[src/rtl/sweeper_pkg.sv]
// ============================================================================
// sweeper_pkg : shared types and sizing helpers for truth_table_sweeper
// Rev 1.0
// ============================================================================
`default_nettype none

package sweeper_pkg;

  typedef enum logic [1:0] {
    IDLE  = 2'd0,
    DRIVE = 2'd1,
    DONE  = 2'd2
  } state_t;

  // Dwell counter must represent 0..DWELL without wrapping inside a dwell.
  function automatic int cnt_width(input int dwell);
    return $clog2(dwell + 1);
  endfunction

  function automatic int tt_width(input int n_in);
    return 2 ** n_in;
  endfunction

endpackage

`default_nettype wire

[src/rtl/dwell_counter.sv]
// ============================================================================
// dwell_counter : counts clocks within one vector dwell, flags the final clock
// Rev 1.0
// ============================================================================
`default_nettype none

module dwell_counter
  import sweeper_pkg::*;
#(
  parameter int DWELL = 20
) (
  input  logic clk,
  input  logic rst,
  input  logic clr,
  input  logic en,
  output logic last
);

  localparam int CW = cnt_width(DWELL);
  localparam logic [CW-1:0] LAST_VAL = CW'(DWELL - 1);

  logic [CW-1:0] cnt_q;
  logic [CW-1:0] cnt_d;

  always_comb begin
    cnt_d = cnt_q;
    if (clr) begin
      cnt_d = '0;
    end else if (en) begin
      cnt_d = last ? '0 : cnt_q + 1'b1;
    end
  end

  always_ff @(posedge clk) begin
    if (rst) begin
      cnt_q <= '0;
    end else begin
      cnt_q <= cnt_d;
    end
  end

  assign last = (cnt_q == LAST_VAL);

endmodule

`default_nettype wire

[src/rtl/truth_table_sweeper.sv]
// ============================================================================
// truth_table_sweeper : drives every input vector for DWELL clocks and
// captures the circuit output into a truth table. Optional TT_CHECK_EN adds
// an expected-table compare (expected_tt / mismatch). Rev 1.0
// ============================================================================
`default_nettype none

module truth_table_sweeper
  import sweeper_pkg::*;
#(
  parameter  int N_IN  = 3,
  parameter  int DWELL = 20,
  localparam int TT_W  = tt_width(N_IN)
) (
  input  logic            clk,
  input  logic            rst,
  input  logic            start,
  input  logic            abort,
  input  logic            y,
`ifdef TT_CHECK_EN
  input  logic [TT_W-1:0] expected_tt,
  output logic            mismatch,
`endif
  output logic [N_IN-1:0] vec,
  output logic            busy,
  output logic            done,
  output logic            tt_valid,
  output logic [TT_W-1:0] truth_table
);

  localparam logic [N_IN-1:0] VEC_MAX = {N_IN{1'b1}};

  state_t          state_q, state_d;
  logic [N_IN-1:0] vec_q, vec_d;
  logic            busy_q, busy_d;
  logic            done_q, done_d;
  logic            ttv_q, ttv_d;
  logic [TT_W-1:0] tt_q, tt_d;
  logic            cnt_clr, cnt_en, cnt_last;

  dwell_counter #(
    .DWELL (DWELL)
  ) u_dwell_counter (
    .clk  (clk),
    .rst  (rst),
    .clr  (cnt_clr),
    .en   (cnt_en),
    .last (cnt_last)
  );

  // Counter is parked at zero outside DRIVE so every sweep starts a fresh dwell.
  assign cnt_clr = (state_q == IDLE);
  assign cnt_en  = (state_q == DRIVE) && !abort;

`ifdef TT_CHECK_EN
  logic mm_q, mm_d;
`endif

  always_comb begin
    state_d = state_q;
    vec_d   = vec_q;
    busy_d  = 1'b0;
    done_d  = 1'b0;
    ttv_d   = ttv_q;
    tt_d    = tt_q;
`ifdef TT_CHECK_EN
    mm_d    = mm_q;
`endif
    case (state_q)
      IDLE: begin
        if (start) begin
          state_d = DRIVE;
          vec_d   = '0;
          tt_d    = '0;
          ttv_d   = 1'b0;
          busy_d  = 1'b1;
`ifdef TT_CHECK_EN
          mm_d    = 1'b0;
`endif
        end
      end
      DRIVE: begin
        busy_d = 1'b1;
        if (abort) begin
          state_d = IDLE;
          vec_d   = '0;
          busy_d  = 1'b0;
          ttv_d   = 1'b0;
        end else if (cnt_last) begin
          tt_d[vec_q] = y;
          if (vec_q == VEC_MAX) begin
            state_d = DONE;
            busy_d  = 1'b0;
            done_d  = 1'b1;
            ttv_d   = 1'b1;
`ifdef TT_CHECK_EN
            // Compare includes the bit sampled on this same edge.
            mm_d    = (tt_d != expected_tt);
`endif
          end else begin
            vec_d = vec_q + 1'b1;
          end
        end
      end
      DONE: begin
        state_d = IDLE;
      end
      default: begin
        state_d = IDLE;
      end
    endcase
  end

  always_ff @(posedge clk) begin
    if (rst) begin
      state_q <= IDLE;
      vec_q   <= '0;
      busy_q  <= 1'b0;
      done_q  <= 1'b0;
      ttv_q   <= 1'b0;
      tt_q    <= '0;
    end else begin
      state_q <= state_d;
      vec_q   <= vec_d;
      busy_q  <= busy_d;
      done_q  <= done_d;
      ttv_q   <= ttv_d;
      tt_q    <= tt_d;
    end
  end

`ifdef TT_CHECK_EN
  always_ff @(posedge clk) begin
    if (rst) begin
      mm_q <= 1'b0;
    end else begin
      mm_q <= mm_d;
    end
  end

  assign mismatch = mm_q;
`endif

  assign vec         = vec_q;
  assign busy        = busy_q;
  assign done        = done_q;
  assign tt_valid    = ttv_q;
  assign truth_table = tt_q;

endmodule

`default_nettype wire

[config.mk]
export PLATFORM = ihp-sg13g2
export DESIGN_NAME = truth_table_sweeper
export DESIGN_NICKNAME = d
export VERILOG_FILES = /design/src/rtl/sweeper_pkg.sv /design/src/rtl/dwell_counter.sv /design/src/rtl/truth_table_sweeper.sv
export SDC_FILE = /design/constraint.sdc
export NUM_CORES = 1
export LEC_CHECK = 0
export CAP_MARGIN = 0
export CORE_MARGIN = 18
export CORE_UTILIZATION = 52
export CTS_BUF_LIST = sg13g2_buf_8
export CTS_CLUSTER_DIAMETER = 50
export DETAILED_ROUTE_END_ITERATION = 6
export DONT_BUFFER_PORTS = 1
export PLACE_DENSITY_LB_ADDON = 0.3
export SYNTH_ARGS = -nofsm -noshare
export SYNTH_HDL_FRONTEND = slang
export SYNTH_SLANG_ARGS = --single-unit
[constraint.sdc]
create_clock -name clk -period 0.9 [get_ports clk]
set_clock_uncertainty 0.1 [all_clocks]
set_input_delay 0.135 -clock clk [delete_from_list [all_inputs] [get_ports clk]]
set_output_delay 0.135 -clock clk [all_outputs]
set_load 0.005 [all_outputs]
# Yosys cells after proc, flatten, opt, wreduce, memory -nomap -nowiden
# Cells that the tools add are included.
totals:
  ff_bits: 21
  inputBits: 5
  elab_cells: 62
  output_inout_bits: 14
classes:
  n_bitwise: 2
  order_cmp: 2
  eq_ne: 9
  n_addsub: 2
  n_reduce_logical: 11
  n_mux: 29
ops:
  columns: ["cell", "n"]
  rows:
  - ["2-to-1 mux 8 bit", 3]
  - ["case mux 8 bit (2 select lines)", 1]
  - ["2-to-1 mux 3 bit", 4]
  - ["AND reduction 4 bit", 3]
  - ["2-to-1 mux 1 bit", 10]
  - ["bitwise mux 8 bit", 1]
  - ["2-to-1 mux 2 bit", 4]
  - ["!= test 3 x 2 -> 1 bit, second input constant", 2]
  - ["case mux 3 bit (2 select lines)", 1]
  - ["adder 5 x 1 -> 5 bit, second input constant", 1]
  - ["== test 5 bit, second input constant", 1]
  - ["2-to-1 mux 5 bit", 1]
  - ["< comparator 3 x 4 -> 1 bit, second input constant", 1]
  - ["!= test 2 bit, second input constant", 2]
  - ["case mux 1 bit (2 select lines)", 2]
  - ["case mux 2 bit (2 select lines)", 1]
  - ["OR reduction 4 bit", 1]
  - ["adder 3 x 1 -> 3 bit, second input constant", 1]
  - ["demux 1 bit (select 3 bit)", 1]
  - ["== test 3 bit, second input constant", 1]
  - ["greater-or-equal comparator 3 x 1 -> 1 bit, second input constant", 1]
  - ["!= test 3 bit, second input constant", 1]
  - ["AND reduction 3 bit", 1]
  - ["== test 2 x 1 -> 1 bit, second input constant", 1]
  - ["other kinds (7)", 9]

# Longest topological paths before layout
# Gate-level depths: netlist of run 1.
depth:
  word_depth: 8
  ltp_mapped: 5
  mapped_depth_nobuf: 4

# Cells and area by module
# Synthesis of run 1 repeated with hierarchy kept, for this count alone.
unflattened:
  hier_cells: 131
  hier_area_um2: 2097.4
by_module_without_submodules:
  columns: ["mod", "area_per_inst_um2", "seq_area_each_um2", "cells_each", "n_inst"]
  rows:
  - ["truth_table_sweeper", 1627.4, 783.8, 103, 1]
  - ["dwell_counter", 469.9, 244.9, 28, 1]

# Least setup slack after synthesis of run 1
# Ideal clock, no wire load.
synth_path:
  path_type: "register to register"
  start: "reg u_dwell_counter.cnt_q[0]"
  end: "reg tt_q[7] (netlist: truth_table[7])"
  setup_slack_ps: -69
  setup_ps: 128
  arrival_time_ps: 741
  synth_period_minus_slack_ps: 969
  required_time_ps: 672
  n_path_buf: 1
  stages_incl_launch_ff: 6
  cell_sequence: "dfrbpq_1 -> nor2b_2 -> and4_1 -> buf_8 -> nand4_1 -> o21ai_1"
synth_between:
  elab_chain_len: 3
synth_lines:
  columns: ["item", "line_no", "rtl"]
  rows:
  - ["start: declaration", "dwell_counter.sv:22", "logic [CW-1:0] cnt_q;"]
  - ["start signal: assignment", "dwell_counter.sv:38", "cnt_q <= cnt_d;"]
  - ["== test 5 bit", "dwell_counter.sv:42", "assign last = (cnt_q == LAST_VAL);"]
  - ["!= test 2 x 1 -> 1 bit (no line)", null, null]
  - ["AND reduction 4 bit (no line)", null, null]
  - ["end signal: assignment", "truth_table_sweeper.sv:128", "tt_q <= tt_d;"]
  - ["end: declaration", "truth_table_sweeper.sv:38", "logic [TT_W-1:0] tt_q, tt_d;"]
# Every way passes these cells.
# A chain may end at the register's enable or synchronous reset.

# Final worst setup path of run 1
layout_path:
  start: "reg state_q[0]"
  end: "reg tt_q[7] (netlist: truth_table[7])"
layout_between:
  elab_chain_len: 3
  elab_cells_between_ends: 8
  cone_classes: "eq/ne (4); mux (1); reduce/logical (3)"
layout_lines:
  columns: ["item", "line_no", "rtl"]
  rows:
  - ["start: declaration", "truth_table_sweeper.sv:33", "state_t state_q, state_d;"]
  - ["start signal: assignment", "truth_table_sweeper.sv:123", "state_q <= state_d;"]
  - ["== test 2 x 1 -> 1 bit / zero test 2 bit (equally long branches)", "truth_table_sweeper.sv:69", "case (state_q)"]
  - ["!= test 2 x 1 -> 1 bit (no line), or another cell as far along", null, null]
  - ["AND reduction 4 bit (no line)", null, null]
# Parallel ways exist; a longest one is shown, timed or not.

==> out/qor.csv, run 1 <==
stage,metric,value,unit
yosys,Synth Instances,139,
power_and_ir_drop,Worst IR Drop VDD,8.04,mV
critical_path,r2r setup slk,-0.11,ns
timing,max-fanout violation count,0,
route,Metal2 wire length,2.08,mm
cells_and_area,layout cell share with drive strength beyond 1,0.220,
power_and_ir_drop,combinational share of power,0.054,
critical_path,Startpoint Class,flop,
power_and_ir_drop,pwr/cell area,714,nW/um^2
cells_and_area,sequential cell area,1040,sq um
route,antenna-violating nets left,0,
timing,Min Hold Slack,0.0320,ns
timing,setup TNS,-1.39,ns
critical_path,Worst setup EP type,flop,
cells_and_area,final cell count without fillers,209,
yosys,top cell type's share of synthesized area,0.472,
place,Detail Placement HPWL,3.26,mm
timing,Slew headroom,0.918,
critical_path,"CP delay by family, top",simple AND/OR/NAND/NOR gates,
critical_path,worst-path maximum fanout,5,
cells_and_area,n_diodes,0,
timing,RSZ-0062 raised after global routing,yes,
timing,final setup fails,19,
place,Port Buf Inserts,0,
critical_path,data arrival time of the critical path,0.91,ns
yosys,syn avg cell area,15.7,sq um
status,outcome,finished with violations,
clock_tree,CTS Buf Count,5,
clock_tree,clk buf depth,2,
power_and_ir_drop,Leakage Power,82.6,nW
clock_tree,clock latency on the worst-skew pair,0.14,ns
power_and_ir_drop,Switching Fraction,0.150,
die,area of the die,10200,sq um
timing,Fin. Hold Viols,0,
critical_path,CP max stage delay,0.19,ns
clock_tree,CTS root buf,buf_8,
place,routability congestion estimate,0.463,
route,Via density,6.03,
die,Die Span Y,101,microns
yosys,Syn Std Cell Area,2180,sq um
power_and_ir_drop,sequential share of power,0.624,
power_and_ir_drop,switching power,0.000307,W
route,post-route DRC violation count,0,
timing,Final WS setup,-0.113,ns
die,starting density of the core,0.561,
timing,fin crit share,1.13,
power_and_ir_drop,Clock power frac,0.322,
route,WL Metal3,2.06,mm
die,row cnt,16,
route,Via Count,1261,
global_routing,initial antenna violation count,0,
critical_path,Worst Path Required,0.80,ns
critical_path,CP max stage cell,dfrbpq_2,
min_path,Hold Path Class,input port to flop,
global_routing,vias in the first global route,1237,
yosys,Synth area leader,dfrbpq_1,
cells_and_area,Layout Nets,213,
route,Metal4 wire length,503,microns
yosys,Yosys warnings,1,
critical_path,crit-path cells,"nor2b_2, and4_1, buf_2, nand4_1, o21ai_1",
critical_path,CP Buf/Inv Count,1,
die,# IOs,19,
global_routing,largest net degree at the start of global routing,9,
global_routing,gr usage total,0.0694,
route,WL final,4.64,mm
die,Core Region,3890,sq um
cells_and_area,Fillers,170,
yosys,Area contributors post-synth,"dfrbpq_1 (47%), nand2_1 (6.3%), o21ai_1 (5.4%)",
route,drt wl/cell,22.2,microns
yosys,register area share after synthesis,0.472,
route,drt pass-1 iters,4,
yosys,Yosys reg bits,21,
global_routing,grt ovf,0,
die,Tapcell Cnt,0,
timing,Tmin final,1.01,ns
status,violated checks,setup timing,
clock_tree,clock-pin slew on the worst setup and hold paths,0.03,ns
clock_tree,# clock sinks,21,
global_routing,first-pass GRT wire length,7.41,mm
critical_path,Setup Crit Path Kind,flop to flop,
clock_tree,H-tree Lvls,2,
cells_and_area,Layout area overhead,31.6,%
timing,Max Clk Rate,987,MHz
timing,max-slew violations,0,
cells_and_area,area occupied by multi-input gates,1100,sq um
yosys,"Top FF cell, synth",dfrbpq_1,
power_and_ir_drop,internal power,0.00174,W
yosys,Synth cell types,29,
route,DRT iter0 DRCs,126,
die,die width,101,microns
place,dpl ws,-0.0913,ns
flow_run,max_cap viols,0,
place,Cell Count Post-Placement,189,
timing,worst-margin pin slew,0.207,ns
clock_tree,CTS tree,built,
-- path summary, 6_finish.rpt --
kind | from | endpoint | cells after the start
setup / recovery | state_q[0]$_SDFFE_PP0P_ | truth_table[7]$_SDFFE_PP0P_ | 5
hold / removal | rst | state_q[0]$_SDFFE_PP0P_ | 2
setup reg to reg | state_q[0]$_SDFFE_PP0P_ | truth_table[7]$_SDFFE_PP0P_ | 5
hold reg to reg | tt_valid$_SDFFE_PP0P_ | tt_valid$_SDFFE_PP0P_ | 2
-- cells in the mapped netlist, types with 2 or more instances --
master and n:
and4_1 2, o21ai_1 13, nand3_1 10, a21oi_1 3
buf_1 3, a21o_1 3, nand2_1 19, nor2b_2 3
buf_8 2, nor3_1 4, dfrbpq_1 21, mux2_1 2
nand2b_1 3, nor3_2 2, and2_1 4, nand4_1 5
a22oi_1 10, nor2b_1 6, buf_2 2, nor2_1 11
inv_1 3
-- per-stage QoR --
stage                util  cell area [sq um]  total power (W)
floorplan               -               2340          0.00135
global placement    0.654               2540          0.00138
detailed placement  0.654               2540          0.00138
CTS                 0.728               2830          0.00206
global route        0.738               2870          0.00211
finish              0.738               2870          0.00205
-- timing repair --
item,in CTS,in global routing
gates resized for setup,16,7
pin swaps,16,7
hold buffers,1,0
setup buffers,10,1
endpoints found under the setup margin,20,21
endpoints found under the hold margin,4,0
-- cells by family (layout without fill, tap and decap cells) --
group | Yosys count | after routing | share of synthesized area
and+or+nand+nor | 75 | 75 | 0.320
buffers and inverters | 10 | 60 | 0.0474
AOI/OAI and AO/OA | 29 | 29 | 0.134
muxes | 2 | 2 | 0.0166
DFF | 21 | 21 | 0.472
xor gates and xnor gates | 1 | 1 | 0.00666
other | 1 | 21 | 0.00333
-- layout by cell type (no fill, tap or decap), drive strengths merged, types with 4 or more instances in the layout --
cell type	count
nand2b	4
nand4	5
nand3	10
a22oi	10
tiehi	21
buf	53
inv	6
nor2	11
dfrbpq	21
nand2	19
nor3	6
o21ai	13
nor2b	9
and2	4
-- flip-flops by register name, indices dropped and copies added (netlist names) --
signal / cells
u_dwell_counter.cnt_q: 5
vec: 3
state_q: 2
done: 1
truth_table: 8
busy: 1
tt_valid: 1
-- per-layer routing --
layer   vias up  GRT usage  share of wire
Metal1      626          -              -
Metal2      552      0.172           0.45
Metal3       83      0.106           0.44
Metal4        0    0.00891           0.11
Metal5        -          0              0
-- power groups by stage --
| stage | Sequential [W] | Clock, W | Combinational [W] |
|---|---|---|---|
| after global routing | 0.00128 | 0.000712 | 0.000121 |
| after detailed placement | 0.00129 | 0 | 0.0000917 |
| after global placement | 0.00129 | 0 | 0.0000894 |
| after floorplan | 0.00129 | 0 | 0.0000618 |
| final | 0.00128 | 0.000660 | 0.000110 |
| after CTS | 0.00128 | 0.000674 | 0.000104 |
-- worst register-to-register path: cells and delay by family (launching register included) --
| family | cells | stage delay [ns] |
|---|---|---|
| AO/OA/AOI/OAI | 1 | 0.08 |
| buffers and inverters | 1 | 0.11 |
| flip-flops | 1 | 0.19 |
| AND/OR/NAND/NOR | 3 | 0.39 |
-- cell type report --
| class | instances | area share |
|---|---|---|
| Inverter | 3 | 0.00569 |
| Clock buffer | 5 | 0.0411 |
| Sequential cell | 21 | 0.363 |
| Clock inverter | 3 | 0.00569 |
| Tie cell | 21 | 0.0531 |
| Multi-Input combinational cell | 107 | 0.382 |
| Timing Repair Buffer | 49 | 0.149 |
Power figures use the tool's default switching activity.
==> run 2, diff against run 1 <==
CORE_UTILIZATION = 40   (was 52)
PLACE_DENSITY_LB_ADDON = default   (was 0.3)
==> out/qor.csv, run 2 (synthesis results as in run 1) <==
stage,metric,value,unit,change
route,antenna-violating nets left,0,,unchanged
place,dpl ws,-0.146,ns,was -0.0913 ns
timing,Min Hold Slack,0.0211,ns,was 0.0320 ns
die,row cnt,19,,was 16
route,Via density,5.90,,was 6.03
critical_path,data arrival time of the critical path,0.95,ns,was 0.91 ns
power_and_ir_drop,total chip power,0.00205,W,about the same
route,Metal4 wire length,247,microns,was 503 microns
clock_tree,CTS tree,built,,unchanged
place,Detail Placement HPWL,3.19,mm,was 3.26 mm
critical_path,CP max stage cell,and4_2,,was dfrbpq_2
critical_path,r2r setup slk,-0.14,ns,was -0.11 ns
critical_path,CP Buf/Inv Count,1,,unchanged
power_and_ir_drop,Clock power frac,0.325,,was 0.322
critical_path,Startpoint Class,flop,,unchanged
cells_and_area,"most common cell after layout, fill and taps aside",buf_1,,unchanged
die,area of the die,12100,sq um,was 10200 sq um
global_routing,vias in the first global route,1179,,was 1237
status,outcome,finished with violations,,unchanged
timing,fin crit share,1.15,,was 1.13
power_and_ir_drop,switching power,0.000308,W,was 0.000307 W
route,WL Metal3,1.80,mm,was 2.06 mm
die,starting density of the core,0.413,,was 0.561
global_routing,grt ovf,0,,unchanged
critical_path,Setup Crit Path Kind,flop to flop,,unchanged
place,Port Buf Inserts,0,,unchanged
critical_path,CP max stage delay,0.26,ns,was 0.19 ns
cells_and_area,most frequent cells in the layout,"buf_1 (32), tiehi (21), nand2_1 (18), o21ai_1 (13), dfrbpq_1 (12)",,"was buf_1 (32), tiehi (21), nand2_1 (17)"
die,Die Span Y,110,microns,was 101 microns
cells_and_area,Layout area overhead,33.6,%,was 31.6%
critical_path,"CP delay by family, top",simple AND/OR/NAND/NOR gates,,unchanged
route,DRT iter0 DRCs,109,,was 126
timing,max-fanout violation count,0,,unchanged
flow_run,max_cap viols,0,,unchanged
power_and_ir_drop,pwr/cell area,703,nW/um^2,was 714 nW/um^2
timing,max-slew violations,0,,unchanged
min_path,Hold Path Class,input port to flop,,unchanged
route,WL final,4.34,mm,was 4.64 mm
cells_and_area,sequential cell area,1050,sq um,was 1040 sq um
cells_and_area,layout cell share with drive strength beyond 1,0.221,,was 0.220
global_routing,gr usage total,0.0523,,was 0.0694
cells_and_area,area occupied by multi-input gates,1100,sq um,unchanged
die,# IOs,19,,unchanged
status,violated checks,setup timing,,unchanged
die,Tapcell Cnt,0,,unchanged
clock_tree,clock latency on the worst-skew pair,0.14,ns,about the same
global_routing,largest net degree at the start of global routing,9,,unchanged
timing,Fin. Hold Viols,0,,unchanged
clock_tree,clock-pin slew on the worst setup and hold paths,0.03,ns,about the same
route,drt wl/cell,20.8,microns,was 22.2 microns
timing,Max Clk Rate,965,MHz,was 987 MHz
timing,worst-margin pin slew,0.198,ns,was 0.207 ns
die,die width,110,microns,was 101 microns
route,Metal2 wire length,2.28,mm,was 2.08 mm
power_and_ir_drop,internal power,0.00174,W,about the same
power_and_ir_drop,Switching Fraction,0.150,,about the same
critical_path,Worst setup EP type,flop,,unchanged
power_and_ir_drop,Leakage Power,160,nW,was 82.6 nW
critical_path,crit-path cells,"nor2b_2, and4_2, buf_2, nand3_1, o21ai_1",,"was nor2b_2, and4_1, buf_2, nand4_1, o21ai_1"
clock_tree,CTS Buf Count,5,,unchanged
route,drt pass-1 iters,4,,unchanged
clock_tree,clk buf depth,2,,unchanged
timing,final setup fails,20,,was 19
clock_tree,# clock sinks,21,,unchanged
global_routing,initial antenna violation count,0,,unchanged
global_routing,first-pass GRT wire length,7.00,mm,was 7.41 mm
power_and_ir_drop,combinational share of power,0.050,,was 0.054
cells_and_area,Fillers,313,,was 170
place,routability congestion estimate,0.473,,was 0.463
route,post-route DRC violation count,0,,unchanged
critical_path,worst-path maximum fanout,8,,was 5
critical_path,Worst Path Required,0.81,ns,was 0.80 ns
clock_tree,H-tree Lvls,2,,unchanged
cells_and_area,max reg flops,8,,unchanged
cells_and_area,Layout Nets,212,,was 213
die,Core Region,5270,sq um,was 3890 sq um
route,Via Count,1227,,was 1261
timing,RSZ-0062 raised after global routing,yes,,unchanged
timing,Tmin final,1.04,ns,was 1.01 ns
timing,Final WS setup,-0.136,ns,was -0.113 ns
cells_and_area,n_diodes,0,,unchanged
power_and_ir_drop,sequential share of power,0.625,,was 0.624
power_and_ir_drop,Worst IR Drop VDD,7.29,mV,was 8.04 mV
timing,Slew headroom,0.921,,was 0.918
clock_tree,CTS root buf,buf_8,,unchanged
==> run 2: changes by cell type in the layout (fill, tap and decap cells not counted), sizes merged <==
cell / delta
buf: -1
==> run 2: metrics by stage <==
step	area, sq um	util	TNS [ns]	std cells
final	2910	0.552	-1.62	208
after global routing	2910	0.552	-2.61	208
after CTS	2840	0.538	-1.53	204
after detailed placement	2550	0.483	-1.74	188
after global placement	2550	0.483	-1.26	188
after floorplan	2340	-	-0.168	159
==> run 2: worst paths after layout <==
check | from | endpoint | cells after the start
min | rst | busy$_SDFF_PP0_ | 2
max | u_dwell_counter.cnt_q[1]$_SDFFE_PP0P_ | truth_table[2]$_SDFFE_PP0P_ | 5
min reg2reg | tt_valid$_SDFFE_PP0P_ | tt_valid$_SDFFE_PP0P_ | 2
max reg2reg | u_dwell_counter.cnt_q[1]$_SDFFE_PP0P_ | truth_table[2]$_SDFFE_PP0P_ | 5
==> run 2: area by class of cell <==
| class | instances | share of cell area |
|---|---|---|
| Tie cell | 21 | 0.0523 |
| Inverter | 3 | 0.00560 |
| Timing Repair Buffer | 48 | 0.161 |
| Clock buffer | 5 | 0.0405 |
| Clock inverter | 3 | 0.00560 |
| Multi-Input combinational cell | 107 | 0.376 |
| Sequential cell | 21 | 0.359 |
==> run 2: what timing repair did <==
action | CTS | global route
hold buffers | 1 | 0
pin swaps | 13 | 10
endpoints found under the setup margin | 21 | 21
setup buffers | 8 | 7
resized for setup | 19 | 10
hold endpoints to repair | 4 | 0
==> run 2: routing by layer <==
layer,vias up,share of wire,track usage
Metal5,-,0.0018,0
Metal4,4,0.057,0.00321
Metal3,52,0.42,0.0769
Metal2,547,0.53,0.138
Metal1,624,-,-
==> run 2: power groups by stage <==
stage                     Sequential, W  Clock [W]  Combinational, W
after floorplan                 0.00129          0         0.0000618
after global placement          0.00129          0         0.0000844
after detailed placement        0.00129          0         0.0000856
after CTS                       0.00128   0.000685         0.0000982
after global routing            0.00128   0.000725          0.000115
final                           0.00128   0.000666          0.000102
==> run 3, diff against run 2 <==
SYNTH_HIERARCHICAL = 1   (was default)
==> out/qor.csv, run 3 <==
stage,metric,value,unit,change
clock_tree,CTS tree,built,,unchanged
critical_path,Worst Path Required,0.83,ns,was 0.81 ns
die,starting density of the core,0.428,,was 0.413
route,DRT iter0 DRCs,65,,was 109
route,drt wl/cell,19.8,microns,was 20.8 microns
power_and_ir_drop,combinational share of power,0.046,,was 0.050
timing,Final WS setup,-0.287,ns,was -0.136 ns
yosys,top cell type's share of synthesized area,0.491,,was 0.472
cells_and_area,most frequent cells in the layout,"buf_1 (29), tiehi (21), dfrbpq_1 (19), nor2_1 (14), a21oi_1 (13)",,"was buf_1 (32), tiehi (21), nand2_1 (18), o21ai_1 (13), dfrbpq_1 (12)"
power_and_ir_drop,internal power,0.00173,W,was 0.00174 W
timing,worst-margin pin slew,0.157,ns,was 0.198 ns
cells_and_area,Layout Utilization,0.559,,was 0.552
status,outcome,finished with violations,,unchanged
yosys,Yosys reg bits,21,,unchanged
place,Cell Count Post-Placement,180,,was 188
die,Core Region,4900,sq um,was 5270 sq um
clock_tree,H-tree Lvls,2,,unchanged
yosys,Synth area leader,dfrbpq_1,,unchanged
clock_tree,Post-CTS Hold Fix Bufs,1,,unchanged
min_path,hold wc startpoint,rst,,unchanged
die,row cnt,18,,was 19
power_and_ir_drop,Worst IR Drop VDD,10.7,mV,was 7.29 mV
timing,max-slew violations,0,,unchanged
power_and_ir_drop,pwr/cell area,742,nW/um^2,was 703 nW/um^2
place,DP Area,2470,sq um,was 2550 sq um
cells_and_area,Layout Nets,199,,was 212
global_routing,grt ovf,0,,unchanged
cells_and_area,Finished Cell Area,2740,sq um,was 2910 sq um
critical_path,Startpoint Class,flop,,unchanged
critical_path,Setup Crit Path Kind,flop to flop,,unchanged
route,WL final,3.86,mm,was 4.34 mm
die,die width,108,microns,was 110 microns
clock_tree,clock-pin slew on the worst setup and hold paths,0.03,ns,about the same
timing,fin crit share,1.32,,was 1.15
timing,Max Clk Rate,843,MHz,was 965 MHz
clock_tree,CTS Buf Count,5,,unchanged
cells_and_area,n_diodes,0,,unchanged
yosys,Synth Instances,131,,was 139
route,antenna-violating nets left,0,,unchanged
die,# IOs,19,,unchanged
die,Tapcell Cnt,0,,unchanged
die,area of the die,11800,sq um,was 12100 sq um
die,Die Span Y,108,microns,was 110 microns
timing,Tmin final,1.19,ns,was 1.04 ns
cells_and_area,final cell count without fillers,195,,was 208
yosys,Yosys warnings,4,,was 1
place,Detail Placement HPWL,3.00,mm,was 3.19 mm
critical_path,Worst setup EP type,flop,,unchanged
clock_tree,# clock sinks,21,,unchanged
critical_path,Worst Setup SP,u_dwell_counter/cnt_q[4]$_SDFFE_PP0P_,,was u_dwell_counter.cnt_q[1]$_SDFFE_PP0P_
global_routing,largest net degree at the start of global routing,21,,was 9
power_and_ir_drop,switching power,0.000301,W,was 0.000308 W
yosys,Post-synth top cells,"dfrbpq_1 (21), a21oi_1 (17), nor2_1 (17), o21ai_1 (12), nand2_1 (8)",,"was dfrbpq_1 (21), nand2_1 (19), o21ai_1 (13), nor2_1 (11)"
route,Via density,5.49,,was 5.90
yosys,register area share after synthesis,0.491,,was 0.472
global_routing,vias in the first global route,1028,,was 1179
place,Port Buf Inserts,0,,unchanged
yosys,Area contributors post-synth,"dfrbpq_1 (49%), a21oi_1 (7.4%), nor2_1 (5.9%)",,"was dfrbpq_1 (47%), nand2_1 (6.3%), o21ai_1 (5.4%)"
cells_and_area,"most common cell after layout, fill and taps aside",buf_1,,unchanged
timing,Fin. Hold Viols,11,,was 0
cells_and_area,max reg flops,8,,unchanged
yosys,most frequent cell after synthesis,dfrbpq_1,,unchanged
yosys,syn avg cell area,16.0,sq um,was 15.7 sq um
min_path,Hold Path Class,input port to flop,,unchanged
global_routing,gr usage total,0.0479,,was 0.0523
timing,Min Hold Slack,-0.0522,ns,was 0.0211 ns
route,drt pass-1 iters,4,,unchanged
yosys,"Top FF cell, synth",dfrbpq_1,,unchanged
timing,Slew headroom,0.937,,was 0.921
clock_tree,clock latency on the worst-skew pair,0.14,ns,about the same
power_and_ir_drop,Leakage Power,144,nW,was 160 nW
critical_path,worst r2r src,u_dwell_counter/cnt_q[4]$_SDFFE_PP0P_,,was u_dwell_counter.cnt_q[1]$_SDFFE_PP0P_
clock_tree,clk buf depth,2,,unchanged
timing,max-fanout violation count,0,,unchanged
yosys,Syn Std Cell Area,2100,sq um,was 2180 sq um
status,violated checks,"hold timing, setup timing",,was setup timing
clock_tree,CTS root buf,buf_8,,unchanged
yosys,Synth cell types,28,,was 29
place,routability congestion estimate,0.476,,was 0.473
critical_path,data arrival time of the critical path,1.11,ns,was 0.95 ns
route,Via Count,1071,,was 1227
critical_path,worst-path maximum fanout,3,,was 8
power_and_ir_drop,sequential share of power,0.627,,was 0.625
route,post-route DRC violation count,0,,unchanged
timing,RSZ-0062 raised after global routing,yes,,unchanged
timing,final setup fails,20,,unchanged
power_and_ir_drop,Switching Fraction,0.148,,was 0.150
cells_and_area,layout cell share with drive strength beyond 1,0.195,,was 0.221
flow_run,max_cap viols,0,,unchanged
global_routing,initial antenna violation count,0,,unchanged
power_and_ir_drop,Clock power frac,0.327,,was 0.325
cells_and_area,Layout area overhead,30.6,%,was 33.6%
global_routing,first-pass GRT wire length,6.25,mm,was 7.00 mm
[run 3: changes by cell type in the layout (fill, tap and decap cells not counted), moves of 4 or more]
cell | previous run | this run
a21oi_1 | 3 | 13
a21oi_2 | 0 | 4
a22oi_1 | 10 | 2
dfrbpq_1 | 12 | 19
dfrbpq_2 | 9 | 2
nand2_1 | 18 | 7
nand3_1 | 10 | 6
[run 3: path summary, 6_finish.rpt]
check                                               end  cells after the start  slack, ns
setup / recovery            truth_table[1]$_SDFFE_PP0P_                      8      -0.29
hold / removal    u_dwell_counter/cnt_q[2]$_SDFFE_PP0P_                      1      -0.05
hold reg to reg                   tt_valid$_SDFFE_PP0P_                      2       0.22
setup reg to reg            truth_table[1]$_SDFFE_PP0P_                      8      -0.29
[run 3: critical path, cell delays in order, from the launching register on]
cell and delay, ns:
dfrbpq_2 0.18, nor2b_2 0.11, nand3_1 0.09, nor2_2 0.09, nand3b_1 0.11, buf_1 0.09
a21oi_2 0.11, a21oi_1 0.09, a21o_1 0.11
[run 3: timing repair]
item                                   4_1_cts  5_1_grt
setup buffers                                5        1
setup endpoints to repair                   21       21
endpoints found under the hold margin       11       11
pin swaps                                   15        7
gates cloned                                 0        0
gates resized for setup                     11        3
[run 3: cells by family (layout without fill, tap and decap cells)]
kind of cell	after synthesis	in the layout	synth area share
and+or+nand+nor	61	61	0.272
AOI/OAI and AO/OA	36	36	0.166
DFF	21	21	0.491
buffers and inverters	8	53	0.0441
xor gates and xnor gates	3	3	0.0208
other	2	21	0.00692
[run 3: metal layers]
layer	vias up	global-route usage	wire length [microns]	share of wire
Metal2	472	0.119	2100	0.55
Metal4	0	0.00161	102	0.026
Metal1	579	-	-	-
Metal5	-	0	0	0
Metal3	20	0.0763	1650	0.43
[run 3: final cells by class]
type	instances	area, sq um
tie	21	152
clock buffer	5	118
clock inverter	3	16.3
inverter	3	16.3
fill	295	2160
sequential	21	1030
timing repair buffer	42	376
multi-input combinational	100	1030
[run 3: stage by stage]
step                      hold WS [ns]  total power (W)  worst slack (ns)  setup TNS (ns)
after global placement           0.100          0.00137            -0.303           -4.07
after global routing           -0.0565          0.00210            -0.394           -6.34
after CTS                      -0.0546          0.00205            -0.274           -4.15
final                          -0.0522          0.00203            -0.287           -4.45
after detailed placement        0.0976          0.00137            -0.312           -4.48
after floorplan                 0.0913          0.00135            -0.267           -3.40
[run 3: power by group through the flow]
| stage | Combinational, W | Clock [W] | Sequential (W) |
|---|---|---|---|
| detailed placement | 0.0000825 | 0 | 0.00129 |
| CTS | 0.0000901 | 0.000683 | 0.00127 |
| global route | 0.000104 | 0.000725 | 0.00127 |
| global placement | 0.0000815 | 0 | 0.00129 |
| floorplan | 0.0000648 | 0 | 0.00129 |
| finish | 0.0000931 | 0.000665 | 0.00127 |
